**src/rtl/i2c_master.sv**
```systemverilog
// Single-register I2C initiator: START, device byte, 16-bit address, one 16-bit data word, STOP.
// SCL is push-pull; SDA is open-drain (sda drive 1 = released).
module i2c_master #(
    parameter int unsigned HALF = 125
) (
    input  logic        CLK,
    input  logic        Reset,
    input  logic        start,
    input  logic        rnw,
    input  logic [6:0]  dev_id,
    input  logic [15:0] reg_addr,
    input  logic [15:0] wr_data,
    output logic [15:0] rd_data,
    output logic        busy,
    output logic        done,
    output logic        ack_err,
    output logic        SCL,
    output logic        oSDA,
    input  logic        iSDA
);

    localparam int unsigned PW = $clog2(HALF);
    localparam logic [PW-1:0] PhLast = PW'(HALF - 1);
    localparam logic [PW-1:0] PhMid  = PW'(HALF / 2);

    typedef enum logic [3:0] {
        StIdle, StStart, StDev, StAckDev, StAddrHi, StAckHi, StAddrLo, StAckLo, StData, StStop
    } state_e;

    state_e        state_q, state_d;
    logic [PW-1:0] phase_q, phase_d;
    logic          high_q, high_d;
    logic [4:0]    bit_cnt_q, bit_cnt_d;
    logic          rnw_q, rnw_d;
    logic [6:0]    dev_q, dev_d;
    logic [15:0]   addr_q, addr_d;
    logic [15:0]   wdata_q, wdata_d;
    logic [15:0]   rx_q, rx_d;
    logic          nack_q, nack_d;
    logic [15:0]   rd_data_q, rd_data_d;
    logic          ack_err_q, ack_err_d;
    logic          done_q, done_d;
    logic          busy_q, busy_d;
    logic          scl_q, scl_d;
    logic          sda_q, sda_d;

    // Slot-entry scratch: next state, its bit count and the first bit index to drive
    state_e        ns;
    logic [4:0]    nc;
    logic [3:0]    idx;
    logic          enter;
    logic [7:0]    dev_byte;

    assign dev_byte = {dev_q, rnw_q};

    always_comb begin
        state_d   = state_q;
        high_d    = high_q;
        bit_cnt_d = bit_cnt_q;
        rnw_d     = rnw_q;
        dev_d     = dev_q;
        addr_d    = addr_q;
        wdata_d   = wdata_q;
        rx_d      = rx_q;
        nack_d    = nack_q;
        rd_data_d = rd_data_q;
        ack_err_d = ack_err_q;
        done_d    = 1'b0;
        busy_d    = busy_q;
        scl_d     = scl_q;
        sda_d     = sda_q;
        phase_d   = (phase_q == PhLast) ? '0 : phase_q + 1'b1;
        ns        = state_q;
        nc        = 5'd0;
        idx       = 4'd0;
        enter     = 1'b0;

        case (state_q)
            StIdle: begin
                phase_d = '0;
                scl_d   = 1'b1;
                sda_d   = 1'b1;
                busy_d  = 1'b0;
                // A request landing in the done cycle is dropped
                if (start && !done_q) begin
                    rnw_d     = rnw;
                    dev_d     = dev_id;
                    addr_d    = reg_addr;
                    wdata_d   = wr_data;
                    nack_d    = 1'b0;
                    ack_err_d = 1'b0;
                    busy_d    = 1'b1;
                    sda_d     = 1'b0;
                    state_d   = StStart;
                end
            end
            StStart: begin
                if (phase_q == PhLast) begin
                    enter = 1'b1;
                    ns    = StDev;
                    nc    = 5'd8;
                end
            end
            StStop: begin
                if (phase_q == PhLast) begin
                    if (!high_q) begin
                        high_d = 1'b1;
                        scl_d  = 1'b1;
                    end else begin
                        state_d   = StIdle;
                        high_d    = 1'b0;
                        sda_d     = 1'b1;
                        done_d    = 1'b1;
                        busy_d    = 1'b0;
                        ack_err_d = nack_q;
                        if (rnw_q && !nack_q) rd_data_d = rx_q;
                    end
                end
            end
            default: begin
                if (high_q && phase_q == PhMid) begin
                    if (state_q == StAckDev || state_q == StAckHi || state_q == StAckLo) begin
                        nack_d = iSDA;
                    end
                    if (state_q == StData && rnw_q) rx_d = {rx_q[14:0], iSDA};
                end
                if (phase_q == PhLast) begin
                    if (!high_q) begin
                        high_d = 1'b1;
                        scl_d  = 1'b1;
                    end else if (bit_cnt_q > 5'd1) begin
                        enter = 1'b1;
                        ns    = state_q;
                        nc    = bit_cnt_q - 5'd1;
                    end else begin
                        enter = 1'b1;
                        case (state_q)
                            StDev:    begin ns = StAckDev; nc = 5'd1; end
                            StAckDev: begin ns = nack_q ? StStop : StAddrHi; nc = 5'd8; end
                            StAddrHi: begin ns = StAckHi; nc = 5'd1; end
                            StAckHi:  begin ns = nack_q ? StStop : StAddrLo; nc = 5'd8; end
                            StAddrLo: begin ns = StAckLo; nc = 5'd1; end
                            StAckLo:  begin ns = nack_q ? StStop : StData; nc = 5'd16; end
                            default:  begin ns = StStop; nc = 5'd0; end
                        endcase
                    end
                end
            end
        endcase

        // New slot (or STOP) begins with SCL low; SDA changes only here while SCL falls
        if (enter) begin
            state_d   = ns;
            high_d    = 1'b0;
            scl_d     = 1'b0;
            phase_d   = '0;
            idx       = nc[3:0] - 4'd1;
            bit_cnt_d = (ns == StStop) ? 5'd0 : nc;
            case (ns)
                StDev:    sda_d = dev_byte[idx[2:0]];
                StAddrHi: sda_d = addr_q[{1'b1, idx[2:0]}];
                StAddrLo: sda_d = addr_q[{1'b0, idx[2:0]}];
                StData:   sda_d = rnw_q | wdata_q[idx];
                StStop:   sda_d = 1'b0;
                default:  sda_d = 1'b1;
            endcase
        end
    end

    always_ff @(posedge CLK) begin
        if (!Reset) begin
            state_q   <= StIdle;
            phase_q   <= '0;
            high_q    <= 1'b0;
            bit_cnt_q <= 5'd0;
            rnw_q     <= 1'b0;
            dev_q     <= 7'd0;
            addr_q    <= 16'd0;
            wdata_q   <= 16'd0;
            rx_q      <= 16'd0;
            nack_q    <= 1'b0;
            rd_data_q <= 16'd0;
            ack_err_q <= 1'b0;
            done_q    <= 1'b0;
            busy_q    <= 1'b0;
            scl_q     <= 1'b1;
            sda_q     <= 1'b1;
        end else begin
            state_q   <= state_d;
            phase_q   <= phase_d;
            high_q    <= high_d;
            bit_cnt_q <= bit_cnt_d;
            rnw_q     <= rnw_d;
            dev_q     <= dev_d;
            addr_q    <= addr_d;
            wdata_q   <= wdata_d;
            rx_q      <= rx_d;
            nack_q    <= nack_d;
            rd_data_q <= rd_data_d;
            ack_err_q <= ack_err_d;
            done_q    <= done_d;
            busy_q    <= busy_d;
            scl_q     <= scl_d;
            sda_q     <= sda_d;
        end
    end

    assign rd_data = rd_data_q;
    assign busy    = busy_q;
    assign done    = done_q;
    assign ack_err = ack_err_q;
    assign SCL     = scl_q;
    assign oSDA    = sda_q;

endmodule
```
**config.mk**
```make
export PLATFORM = asap7
export DESIGN_NAME = i2c_master
export DESIGN_NICKNAME = d
export VERILOG_FILES = /design/src/rtl/i2c_master.sv
export SDC_FILE = /design/constraint.sdc
export NUM_CORES = 1
export LEC_CHECK = 0
export ABC_AREA = 1
export BUFFER_PORTS_ARGS = -buffer_cell BUFx2_ASAP7_75t_R
export CAP_MARGIN = 10
export CORE_MARGIN = 1
export CORE_UTILIZATION = 54
export CORNER = TC
export DETAILED_ROUTE_END_ITERATION = 7
export GPL_TIMING_DRIVEN = 0
export PLACE_DENSITY = 0.79
export SYNTH_ARGS = -nofsm -noshare
export SYNTH_HDL_FRONTEND = slang
export SYNTH_SLANG_ARGS = --single-unit
```
**constraint.sdc**
```tcl
# times in ps, capacitances in fF
create_clock -name CLK -period 372 [get_ports CLK]
set_input_delay 18.6 -clock CLK [delete_from_list [all_inputs] [get_ports CLK]]
set_output_delay 18.6 -clock CLK [all_outputs]
set_load 10 [all_outputs]
```
# == Word-level counts from Yosys, hierarchy flattened ==
# Cells that the tools add are included.
# totals
regBits,95
in_bits,44
word_cells,144
# op_classes
addsub,3
n_lt_le_gt_ge,5
eq_ne,24
n_mux,58
bitwise,5
reduce_logical,33
# ops
cell,count
4-bit two-way mux,11
1-bit two-way mux,26
"4-bit by 3-bit equality test with 1-bit output, second input constant",6
4-bit one-hot mux with 6 select lines,1
5-bit two-way mux,4
"4-bit equality test, second input constant",4
4-bit one-hot mux with 2 select lines,2
4-bit AND reduction,4
5-bit one-hot mux with 3 select lines,1
1-bit one-hot mux with 2 select lines,7
"4-bit by 2-bit equality test with 1-bit output, second input constant",3
3-bit AND reduction,4
"4-bit by 5-bit < comparator with 1-bit output, second input constant",2
5-bit one-hot mux with 2 select lines,1
2-bit OR reduction,5
1-bit binary-select mux with 3-bit select,3
"3-bit != test, second input constant",3
"2-bit != test, second input constant",4
"7-bit by 1-bit adder with 7-bit output, second input constant",1
"7-bit by 6-bit equality test with 1-bit output, second input constant",1
"7-bit equality test, second input constant",1
2-bit AND reduction,3
2-bit nonzero test,3
3-bit nonzero test,2
17 further kinds,26

# == Longest topological paths before layout ==
# Gate-level depths: netlist (run 1).
# logic_depth
depth_word,13
mapped_depth,16
ltp_nobuf,15

# == Least setup slack after synthesis (run 1) ==
# Ideal clock, no wire load.
# synth_path
path_type,flip-flop to flip-flop
start,register bit_cnt_q[1]
end,"register sda_q, in the netlist oSDA"
setup_time_ps,20.4
arrival_ps,368.9
required_ps,351.6
path_slack_ps,-17.2
stages_incl_launch_ff,17
synth_period_minus_slack_ps,389.2
path_cell_list,DFFHQNx1 NAND2x2 NOR2x2 INVx5 OAI21x1 INVx2 NOR2x1 BUFx3 NOR2x1 NOR2x1 NOR2x1 OAI21x1 AOI21x1 NOR2x1 NAND2x1 OAI21x1 NAND2x1
# synth_between
elab_chain_len,11
elab_cells_between_ends,27
cone_classes,2 x add/sub; 1 x order compare; 5 x eq/ne; 18 x mux; 1 x bitwise
# synth_rtl
item,line,source
start: declaration,33,"logic [4:0] bit_cnt_q, bit_cnt_d;"
start signal: assignment,192,bit_cnt_q <= bit_cnt_d;
5-bit by 1-bit subtractor with 5-bit output / 5-bit by 1-bit > comparator with 1-bit output (equally long branches),"134, 131",
5-bit two-way mux,131,end else if (bit_cnt_q > 5'd1) begin
5-bit two-way mux,128,if (!high_q) begin
5-bit two-way mux,127,if (phase_q == PhLast) begin
5-bit one-hot mux with 2 select lines,78,case (state_q)
4-bit by 1-bit subtractor with 4-bit output,157,idx = nc[3:0] - 4'd1;
1-bit binary-select mux with 4-bit select,163,StData: sda_d = rnw_q | wdata_q[idx];
1-bit two-way mux (not written as such),163,
1-bit OR,163,
1-bit one-hot mux with 5 select lines *,159,case (ns)
1-bit two-way mux *,152,if (enter) begin
end signal: assignment,187,sda_q <= 1'b1;
end signal: assignment,204,sda_q <= sda_d;
end: declaration,45,"logic sda_q, sda_d;"
# Mark *: on every way between the ends. The rest lies on a longest branch, timed or not. The select of a mux whose other input is x is not followed.
# A chain may end at the register's enable or synchronous reset.

# == Final worst setup path (run 1) ==
# layout_path
start,register state_q[3]
end,"register sda_q, in the netlist oSDA"
# layout_between
elab_chain_len,13
elab_cells_between_ends,46
cone_classes,1 x add/sub; 15 x eq/ne; 23 x mux; 1 x bitwise; 6 x reduce/logical
# layout_rtl
item,line,source
start: declaration,30,"state_e state_q, state_d;"
start signal: assignment,172,state_q <= StIdle;
start signal: assignment,189,state_q <= state_d;
4-bit by 3-bit equality test with 1-bit output / 4-bit by 2-bit equality test with 1-bit output (equally long branches),137,case (state_q)
3-bit OR reduction (no line) / 2-bit OR reduction (equally long branches),n/a,
5-bit one-hot mux with 3 select lines,137,
5-bit two-way mux,131,
5-bit two-way mux,128,
5-bit two-way mux,127,
5-bit one-hot mux with 2 select lines,78,
4-bit by 1-bit subtractor with 4-bit output,157,
1-bit binary-select mux with 4-bit select,163,
1-bit two-way mux (not written as such),163,
1-bit OR,163,
1-bit one-hot mux with 5 select lines,159,
1-bit two-way mux,152,
# Parallel ways exist; a longest one is shown, timed or not. The select of a mux whose other input is x is not followed.

==> flow_summary.toml, run 1 <==
[cts]
cts_root_buf = "BUFx4"
cts.sinks = 95
numCtsBuffers = 9
ctsHtreeMaxLevel = 3
clk_latency_ps = 69
cts.clk_slew.worst_paths_ps = 33
cts_tree = "done"
clock_path_buffers = 2

[timing]
holdWs_ps = 3.42
slew_headroom = 0.737
drv_slew = 0
fin_skew_ps = 6.34
setup_viol = 1
finalWorstSetupSlack_ps = -0.388
fin_crit_ps = 372
clock.fmax_mhz = 2690
min_period_over_period = 1.00
tightest_slew_ps = 84.1
rsz0062_at_grt = "yes"
hold_viol_final = 0

[worst_setup_path]
timing.setup.critical_path_class = "reg -> reg"
reg2reg_from = "state_q[3]$_SDFFE_PN0P_"
worstPathMaxFanout = 6
cp_data_required_time_ps = 427
r2r-end = "oSDA$_SDFFE_PN1P_"
cp.arrival_ps = 427
r2r_cells = 17
r2r_slack_ps = -0.4
crit_path_end_kind = "flop"
critPathLaunchType = "flop"

[yosys]
synth_area_per_cell_um2 = 0.125
ys_warn_count = 1
synthArstFlopShare = 0
syn_nets = 662
ys.flop_type = "DFFHQNx1"
synth_seq_area_share = 0.358
ys_types = 33
synth-seq-cells = 95
syn-instance-count = 618
netlist_area_um2 = 77.3

[routing]
drtPass1Iterations = 4
postRouteAntennaNets = 0
wl_per_cell_um = 1.76
via_per_inst = 6.48
drc = 0
wl_m4_um = 123
wl_m2_um = 609
wl_m3_um = 876
wl_mm = 1.65
drtIter0Drc = 84
vias = 6063

[finish]
syn2layout_area_growth_pct = 30.6
fin_nets = 887
final_common_cell = "BUFx2"
most-common-layout-cells = "BUFx2, DFFHQNx1, NOR2x1, INVx1, NAND2x1"
drive_above_1_share = 0.473
diodes = 0
postLayoutCellArea_um2 = 101
fillers = 650

[floorplanning]
die_h_um = 14.0
core_area_um2 = 142
rows = 44
io-pin-count = 65
start_util = 0.545
dieArea_um2 = 195
die_x_um = 14.0

[placement]
pre_cts_slack_ps = -50.6
port_buffers = 64
globalplace.congestion = 0.568
detailedPlacementHpwl_mm = 1.10
placed_area_um2 = 84.5

[power_and_ir_drop]
p_leak_nw = 97.5
pwr-share-clk = 0.323
total_power_w = 0.000648
switching_power_w = 0.000189
switching_share = 0.292
power_frac_comb = 0.168
vdd.ir_drop.worst_v = 0.00304
cellPowerDensity_mw_per_mm2 = 6420
seqPwrFrac = 0.509
intPower_w = 0.000458

[min_path]
min_to = "dev_q[5]$_SDFFE_PN0P_"
hold_class = "in -> reg"
min_path_cells = 4
hp-start = "dev_id[5]"

[job]
maxCapViolations = 0

[global_route]
grtUsageTotal = 0.103
grt_max_degree = 20
grt_pass1_wl_mm = 2.63
grt_pass1_vias = 5854
overflow = 0

[status]
violations = "setup timing"
outcome = "finished, violations left"
## through the flow
stage	utilization	TNS, ps	cells
finish	0.712	-0.388	936
global route	0.712	-24.4	936
CTS	0.687	0	897
detailed placement	0.596	-304	770
global placement	0.596	-274	770
floorplan	-	-14.0	618
## critical path: stages, from the launching register on
cell and delay (ps):
DFFHQNx1 58, BUFx6f 25, INVx3 15, NOR2x2 18, NAND2x2 19, INVx1 16, NOR2x1 20, NOR2x1 17
NOR3x1 22, OAI21x1 23, BUFx3 26, NOR2x1 11, NAND2x1 12, AOI21x1 15, NOR2x1 15, NAND2x1 19
OAI21x1 13, NAND2x1 11
## repair_timing
action / CTS / global route
setup buffers: 22 / 11
gates resized for setup: 33 / 10
pin swaps: 10 / 13
setup endpoints to repair: 12 / 9
gates cloned: 2 / 0
hold buffers: 87 / 28
hold endpoints to repair: 42 / 28
## final cells by class
| type | instances | area (µm²) | area share |
|---|---|---|---|
| clock buffer | 10 | 1.36 | 0.0134 |
| multi-input combinational | 410 | 44.8 | 0.444 |
| sequential | 95 | 27.7 | 0.275 |
| timing repair buffer | 213 | 16.3 | 0.161 |
| buffer | 33 | 3.06 | 0.0303 |
| clock inverter | 6 | 1.37 | 0.0136 |
| tap | 88 | 2.57 | 0.0254 |
| inverter | 81 | 3.78 | 0.0374 |
## per-layer routing
metal  up-vias  GRT usage  share of wire
M3         283      0.222           0.53
M1        2473          -              -
M2        3262      0.218           0.37
M4          45     0.0319          0.075
M6           0          0              0
M5           0     0.0282          0.026
M7           -          0              0
## cells by family after synthesis
family          after synthesis  share of synthesized area
flops                        95                      0.358
simple gates                211                      0.267
xor+xnor                      9                     0.0187
buf+inv                     114                     0.0830
compound gates              189                      0.273
## worst max path at each step
| stage | from | endpoint | slack (ps) | cells past startpoint |
|---|---|---|---|---|
| floorplan | bit_cnt_q[1]$_SDFFE_PN0P_ | oSDA$_SDFFE_PN1P_ | -14 | 15 |
| global placement | bit_cnt_q[1]$_SDFFE_PN0P_ | oSDA$_SDFFE_PN1P_ | -47 | 14 |
| detailed placement | bit_cnt_q[1]$_SDFFE_PN0P_ | oSDA$_SDFFE_PN1P_ | -51 | 14 |
| CTS | state_q[0]$_SDFFE_PN0P_ | oSDA$_SDFFE_PN1P_ | 0.3 | 15 |
| global route | phase_q[3]$_SDFF_PP0_ | oSDA$_SDFFE_PN1P_ | -15 | 13 |
| finish | state_q[3]$_SDFFE_PN0P_ | oSDA$_SDFFE_PN1P_ | -0.4 | 17 |
## power by group through the flow
stage	clock network, W	registers, W	logic, W
finish	0.000209	0.000330	0.000109
global route	0.000219	0.000330	0.000113
CTS	0.000210	0.000330	0.000101
detailed placement	0	0.000343	0.0000845
global placement	0	0.000343	0.0000835
floorplan	0	0.000342	0.0000688
## cells in the mapped netlist (3+ instances only)
cell type  count  area, µm²
OA21x2        51       5.21
NAND2x1       66       5.77
NOR3x1        12       1.92
DFFHQNx1      95       27.7
AO21x1        12       1.05
NOR2x1        85       7.44
AND2x2        11      0.962
OAI21x1       26       3.03
AOI21x1       59       6.88
INVx1         78       3.41
NAND3x1       11       1.76
XOR2x2         9       1.44
BUFx2         27       1.97
AND3x1        15       1.31
BUFx3          3      0.262
OA211x2       32       3.73
AO32x1         5      0.583
## registers in the layout (all words and copies together), names as in the netlist, 4 cells and up
signal,flops
phase_q,7
rd_data,16
dev_q,7
state_q,4
wdata_q,16
rx_q,16
bit_cnt_q,5
addr_q,16
(Power assumes the default switching activity.)
==> inputs of run 2 (changes only) <==
- PLACE_DENSITY: 0.79 -> 0.89
==> flow_summary.toml, run 2 (synthesized netlist as in run 1, its figures left out) <==
[routing]
postRouteAntennaNets = 0
via_per_inst = 6.62
wl_m2_um = 575
drc = 0
drtIter0Drc = 72
wl_m4_um = 157
vias = 6053
wl_per_cell_um = 1.82
wl_mm = 1.67
wl_m3_um = 894
drtPass1Iterations = 4

[timing]
slew_headroom = 0.730
fin_tns_setup_ps = -1.56
hold_viol_final = 0
drv_slew = 0
fin_skew_ps = 5.54
finalWorstSetupSlack_ps = -1.56
min_period_over_period = 1.00
clock.fmax_mhz = 2680
rsz0062_at_grt = "yes"
fin_crit_ps = 374
setup_viol = 1
tightest_slew_ps = 86.4

[worst_setup_path]
cp.arrival_ps = 428
path_buf_inv = 3
crit_path_end_kind = "flop"
critical_path.startpoint = "state_q[3]$_SDFFE_PN0P_"
cp_data_required_time_ps = 426
reg2reg_from = "state_q[3]$_SDFFE_PN0P_"
timing.setup.critical_path_class = "reg -> reg"
cp_cell_sequence = "BUFx6f -> INVx3 -> NOR2x2 -> NAND2x1 -> INVx1 -> NOR2x1 -> NOR2x1 -> NOR3x1 -> OAI21x1 -> NAND2x1 -> NOR2x1 -> OAI21x1 -> NOR2x1 -> NAND2x1 -> OAI21x1 -> NAND2x1"
cp_slowest_stage_delay_ps = 58
cp_top_family = "simple AND/OR/NAND/NOR gates"
crit_slowest_cell = "DFFHQNx1"
critical_path.endpoint = "oSDA$_SDFFE_PN1P_"
critPathLaunchType = "flop"
r2r_slack_ps = -2
r2r_cells = 16
r2r-end = "oSDA$_SDFFE_PN1P_"
cp.depth = 16
worstPathMaxFanout = 6

[min_path]
hold_class = "in -> reg"

[floorplanning]
die_x_um = 14.0
io-pin-count = 65
rows = 44
core_area_um2 = 142
dieArea_um2 = 195
die_h_um = 14.0
start_util = 0.545

[finish]
fin_nets = 866
final_common_cell = "BUFx2"
fillers = 628
syn2layout_area_growth_pct = 28.9
drive_above_1_share = 0.462
most-common-layout-cells = "BUFx2, DFFHQNx1, NOR2x1, INVx1, NAND2x1"
diodes = 0

[placement]
globalplace.congestion = 0.595
detailedPlacementHpwl_mm = 1.11
port_buffers = 64
pre_cts_slack_ps = -47.8

[global_route]
grt_pass1_vias = 5922
grt_max_degree = 18
grt_pass1_wl_mm = 2.69
grtUsageTotal = 0.106
overflow = 0

[power_and_ir_drop]
intPower_w = 0.000478
p_leak_nw = 98.0
power_frac_comb = 0.157
pwr-share-clk = 0.339
cellPowerDensity_mw_per_mm2 = 6570
seqPwrFrac = 0.504
switching_share = 0.270
switching_power_w = 0.000177
vdd.ir_drop.worst_v = 0.00251

[cts]
clock_path_buffers = 2
numCtsBuffers = 9
cts_root_buf = "BUFx4"
clk_latency_ps = 68
cts.sinks = 95
cts.clk_slew.worst_paths_ps = 30
cts_tree = "done"
ctsHtreeMaxLevel = 3

[status]
outcome = "finished, violations left"
violations = "setup timing"

[job]
maxCapViolations = 0
## run 2: cell types whose count changed in the layout (fill, tap and decap cells not counted), sizes merged
| cell | previous run | this run |
|---|---|---|
| BUF | 256 | 237 |
| CKINVDC | 3 | 2 |
| INV | 84 | 83 |
## run 2: area by class of cell
class	count	area, µm²	area share
Multi-Input combinational cell	410	44.6	0.448
Sequential cell	95	27.7	0.278
Timing Repair Buffer	192	15.0	0.150
Inverter	81	3.82	0.0384
Buffer	33	3.12	0.0313
Tap cell	88	2.57	0.0258
Clock buffer	12	1.87	0.0187
Clock inverter	4	0.889	0.00893
## run 2: how the worst min path moves through the flow
stage / start / end / slack (ps) / depth (start not counted)
6_report: reg_addr[14] / addr_q[14]$_SDFFE_PN0P_ / 4 / 4
5_1_grt: reg_addr[14] / addr_q[14]$_SDFFE_PN0P_ / 0.2 / 4
3_3_place_gp: wr_data[8] / wdata_q[8]$_SDFFE_PN0P_ / 46 / 2
4_1_cts: reg_addr[2] / addr_q[2]$_SDFFE_PN0P_ / 2 / 4
3_5_place_dp: reg_addr[2] / addr_q[2]$_SDFFE_PN0P_ / 46 / 2
2_1_floorplan: rnw / rnw_q$_SDFFE_PN0P_ / 29 / 1
## run 2: per-layer routing
layer  GRT usage  part of all wire
M3         0.234              0.54
M6             0                 0
M5        0.0290             0.025
M7             0                 0
M2         0.214              0.34
M4        0.0321             0.094
## run 2: worst register-to-register path, stage delays in order (launching register included)
cell	delay [ps]
DFFHQNx1	58
BUFx6f	25
INVx3	15
NOR2x2	17
NAND2x1	21
INVx1	17
NOR2x1	20
NOR2x1	19
NOR3x1	22
OAI21x1	24
NAND2x1	24
NOR2x1	23
OAI21x1	19
NOR2x1	14
NAND2x1	18
OAI21x1	14
NAND2x1	11
## run 2: through the flow
stage                     hold WS, ps  instance area (µm²)  total power (W)  utilization  cells
after floorplan                  29.4                 77.3         0.000410            -    618
after global placement           45.9                 84.5         0.000426        0.596    770
after detailed placement         46.1                 84.5         0.000427        0.596    770
after CTS                        1.92                 97.5         0.000651        0.687    898
after global routing            0.220                 99.6         0.000669        0.702    915
final                            4.05                 99.6         0.000654        0.702    915
## run 2: power by group through the flow
| stage | clock [W] | combinational, W | sequential (W) |
|---|---|---|---|
| after floorplan | 0 | 0.0000688 | 0.000342 |
| after global routing | 0.000232 | 0.000107 | 0.000331 |
| after global placement | 0 | 0.0000830 | 0.000343 |
| after CTS | 0.000222 | 0.0000999 | 0.000330 |
| after detailed placement | 0 | 0.0000843 | 0.000343 |
| final | 0.000222 | 0.000103 | 0.000330 |
## run 2: timing repair
action | 4_1_cts | 5_1_grt
endpoints found under the setup margin | 12 | 8
setup buffers | 27 | 14
hold buffers | 83 | 3
pin swaps | 14 | 27
hold endpoints to repair | 42 | 3
gates cloned | 2 | 0
resized for setup | 33 | 14
==> inputs of run 3 (changes only) <==
- MAX_ROUTING_LAYER: unset -> M5
==> flow_summary.toml, run 3 (synthesized netlist as in run 1, its figures left out) <==
[routing]
postRouteAntennaNets = 0
drtIter0Drc = 88
via_per_inst = 6.58
vias = 6025
drtPass1Iterations = 4
wl_per_cell_um = 1.82
drc = 0
wl_mm = 1.66

[placement]
detailedPlacementHpwl_mm = 1.11
globalplace.congestion = 0.670
port_buffers = 64

[worst_setup_path]
path_buf_inv = 3
timing.setup.critical_path_class = "reg -> reg"
crit_path_end_kind = "flop"
cp_slowest_stage_delay_ps = 58
worstPathMaxFanout = 6
cp_data_required_time_ps = 426
crit_slowest_cell = "DFFHQNx1"
cp_cell_sequence = "BUFx6f -> INVx3 -> NOR2x2 -> NAND2x1 -> INVx1 -> NOR2x1 -> NOR2x1 -> NOR3x1 -> OAI21x1 -> NAND2x1 -> NOR2x1 -> OAI21x1 -> NOR2x1 -> NAND2x1 -> OAI21x1 -> NAND2x1"
cp_top_family = "simple AND/OR/NAND/NOR gates"
critPathLaunchType = "flop"
cp.arrival_ps = 427

[cts]
numCtsBuffers = 9
cts.sinks = 95
clock_path_buffers = 2
cts_tree = "done"
cts_root_buf = "BUFx4"
cts.clk_slew.worst_paths_ps = 31
ctsHtreeMaxLevel = 3
clk_latency_ps = 68

[timing]
rsz0062_at_grt = "yes"
fin_skew_ps = 5.49
finalWorstSetupSlack_ps = -0.982
clock.fmax_mhz = 2680
hold_viol_final = 0
tightest_slew_ps = 85.5
min_period_over_period = 1.00
slew_headroom = 0.733
fin_crit_ps = 373
drv_slew = 0
setup_viol = 1
fin_tns_setup_ps = -0.982

[finish]
final_common_cell = "BUFx2"
drive_above_1_share = 0.462
fin_nets = 866
diodes = 0
syn2layout_area_growth_pct = 28.8
most-common-layout-cells = "BUFx2, DFFHQNx1, NOR2x1, INVx1, NAND2x1"

[floorplanning]
io-pin-count = 65
start_util = 0.545
dieArea_um2 = 195
die_x_um = 14.0
die_h_um = 14.0
rows = 44
core_area_um2 = 142

[job]
maxCapViolations = 0

[power_and_ir_drop]
vdd.ir_drop.worst_v = 0.00251
p_leak_nw = 97.8
total_power_w = 0.000655
cellPowerDensity_mw_per_mm2 = 6580

[min_path]
hold_class = "in -> reg"

[status]
outcome = "finished, violations left"
violations = "setup timing"

[global_route]
grt_pass1_vias = 5905
overflow = 0
grtUsageTotal = 0.137
grt_max_degree = 18
grt_pass1_wl_mm = 2.69
-- run 3: cell count changes in the layout (fill, tap and decap cells not counted) --
cell,previous run,this run
BUFx3,37,38
BUFx6f,13,12
-- run 3: per-stage QoR --
| step | hold WS (ps) | worst slack, ps | area, µm² | std cells | util |
|---|---|---|---|---|---|
| after detailed placement | 46.1 | -48.0 | 84.5 | 770 | 0.596 |
| after global placement | 45.9 | -43.2 | 84.5 | 770 | 0.596 |
| after floorplan | 29.4 | -14.0 | 77.3 | 618 | - |
| after global routing | 0.218 | -10.5 | 99.5 | 915 | 0.702 |
| after CTS | 1.92 | 1.79 | 97.5 | 898 | 0.687 |
| final | 3.81 | -0.982 | 99.5 | 915 | 0.702 |
-- run 3: layout make-up --
| class | instances | area (µm²) |
|---|---|---|
| fill | 628 | 42.2 |
| clock inverter | 4 | 0.889 |
| buffer | 33 | 3.12 |
| clock buffer | 12 | 1.87 |
| multi-input combinational | 410 | 44.6 |
| sequential | 95 | 27.7 |
| timing repair buffer | 192 | 14.9 |
| inverter | 81 | 3.82 |
| tap | 88 | 2.57 |
-- run 3: worst paths after layout --
kind                                              start                      end  slack (ps)  cells past startpoint
worst max-delay path            state_q[3]$_SDFFE_PN0P_        oSDA$_SDFFE_PN1P_          -1                     16
worst min-delay path                       reg_addr[14]  addr_q[14]$_SDFFE_PN0P_           4                      4
worst max register to register  state_q[3]$_SDFFE_PN0P_        oSDA$_SDFFE_PN1P_          -1                     16
worst min register to register     ack_err$_SDFFE_PN0P_     ack_err$_SDFFE_PN0P_          66                      2
-- run 3: where the power goes --
part	switching, W	leakage (nW)	total, W	internal (W)
Clock	0.000114	3.17	0.000222	0.000108
Sequential	0.0000118	21.2	0.000330	0.000318
Combinational	0.0000507	73.4	0.000102	0.0000517
Total	0.000177	97.8	0.000655	0.000478
-- run 3: repair_timing --
item / CTS / global route
setup buffers: 27 / 14
pin swaps: 14 / 24
hold buffers: 83 / 3
endpoints found under the setup margin: 12 / 8
hold endpoints to repair: 42 / 3
gates resized for setup: 33 / 14
cloned: 2 / 0
-- run 3: metal layers --
metal	track usage	up-vias	routed length (µm)
M2	0.217	3219	584
M6	-	0	0
M5	0.0277	0	42
M1	-	2434	-
M4	0.0296	53	146
M3	0.234	319	891
M7	-	-	0
-- run 3: worst min-delay path, stage by stage --
cell and delay [ps]:
BUFx2 15, BUFx2 17, BUFx2 17, OA21x2 22
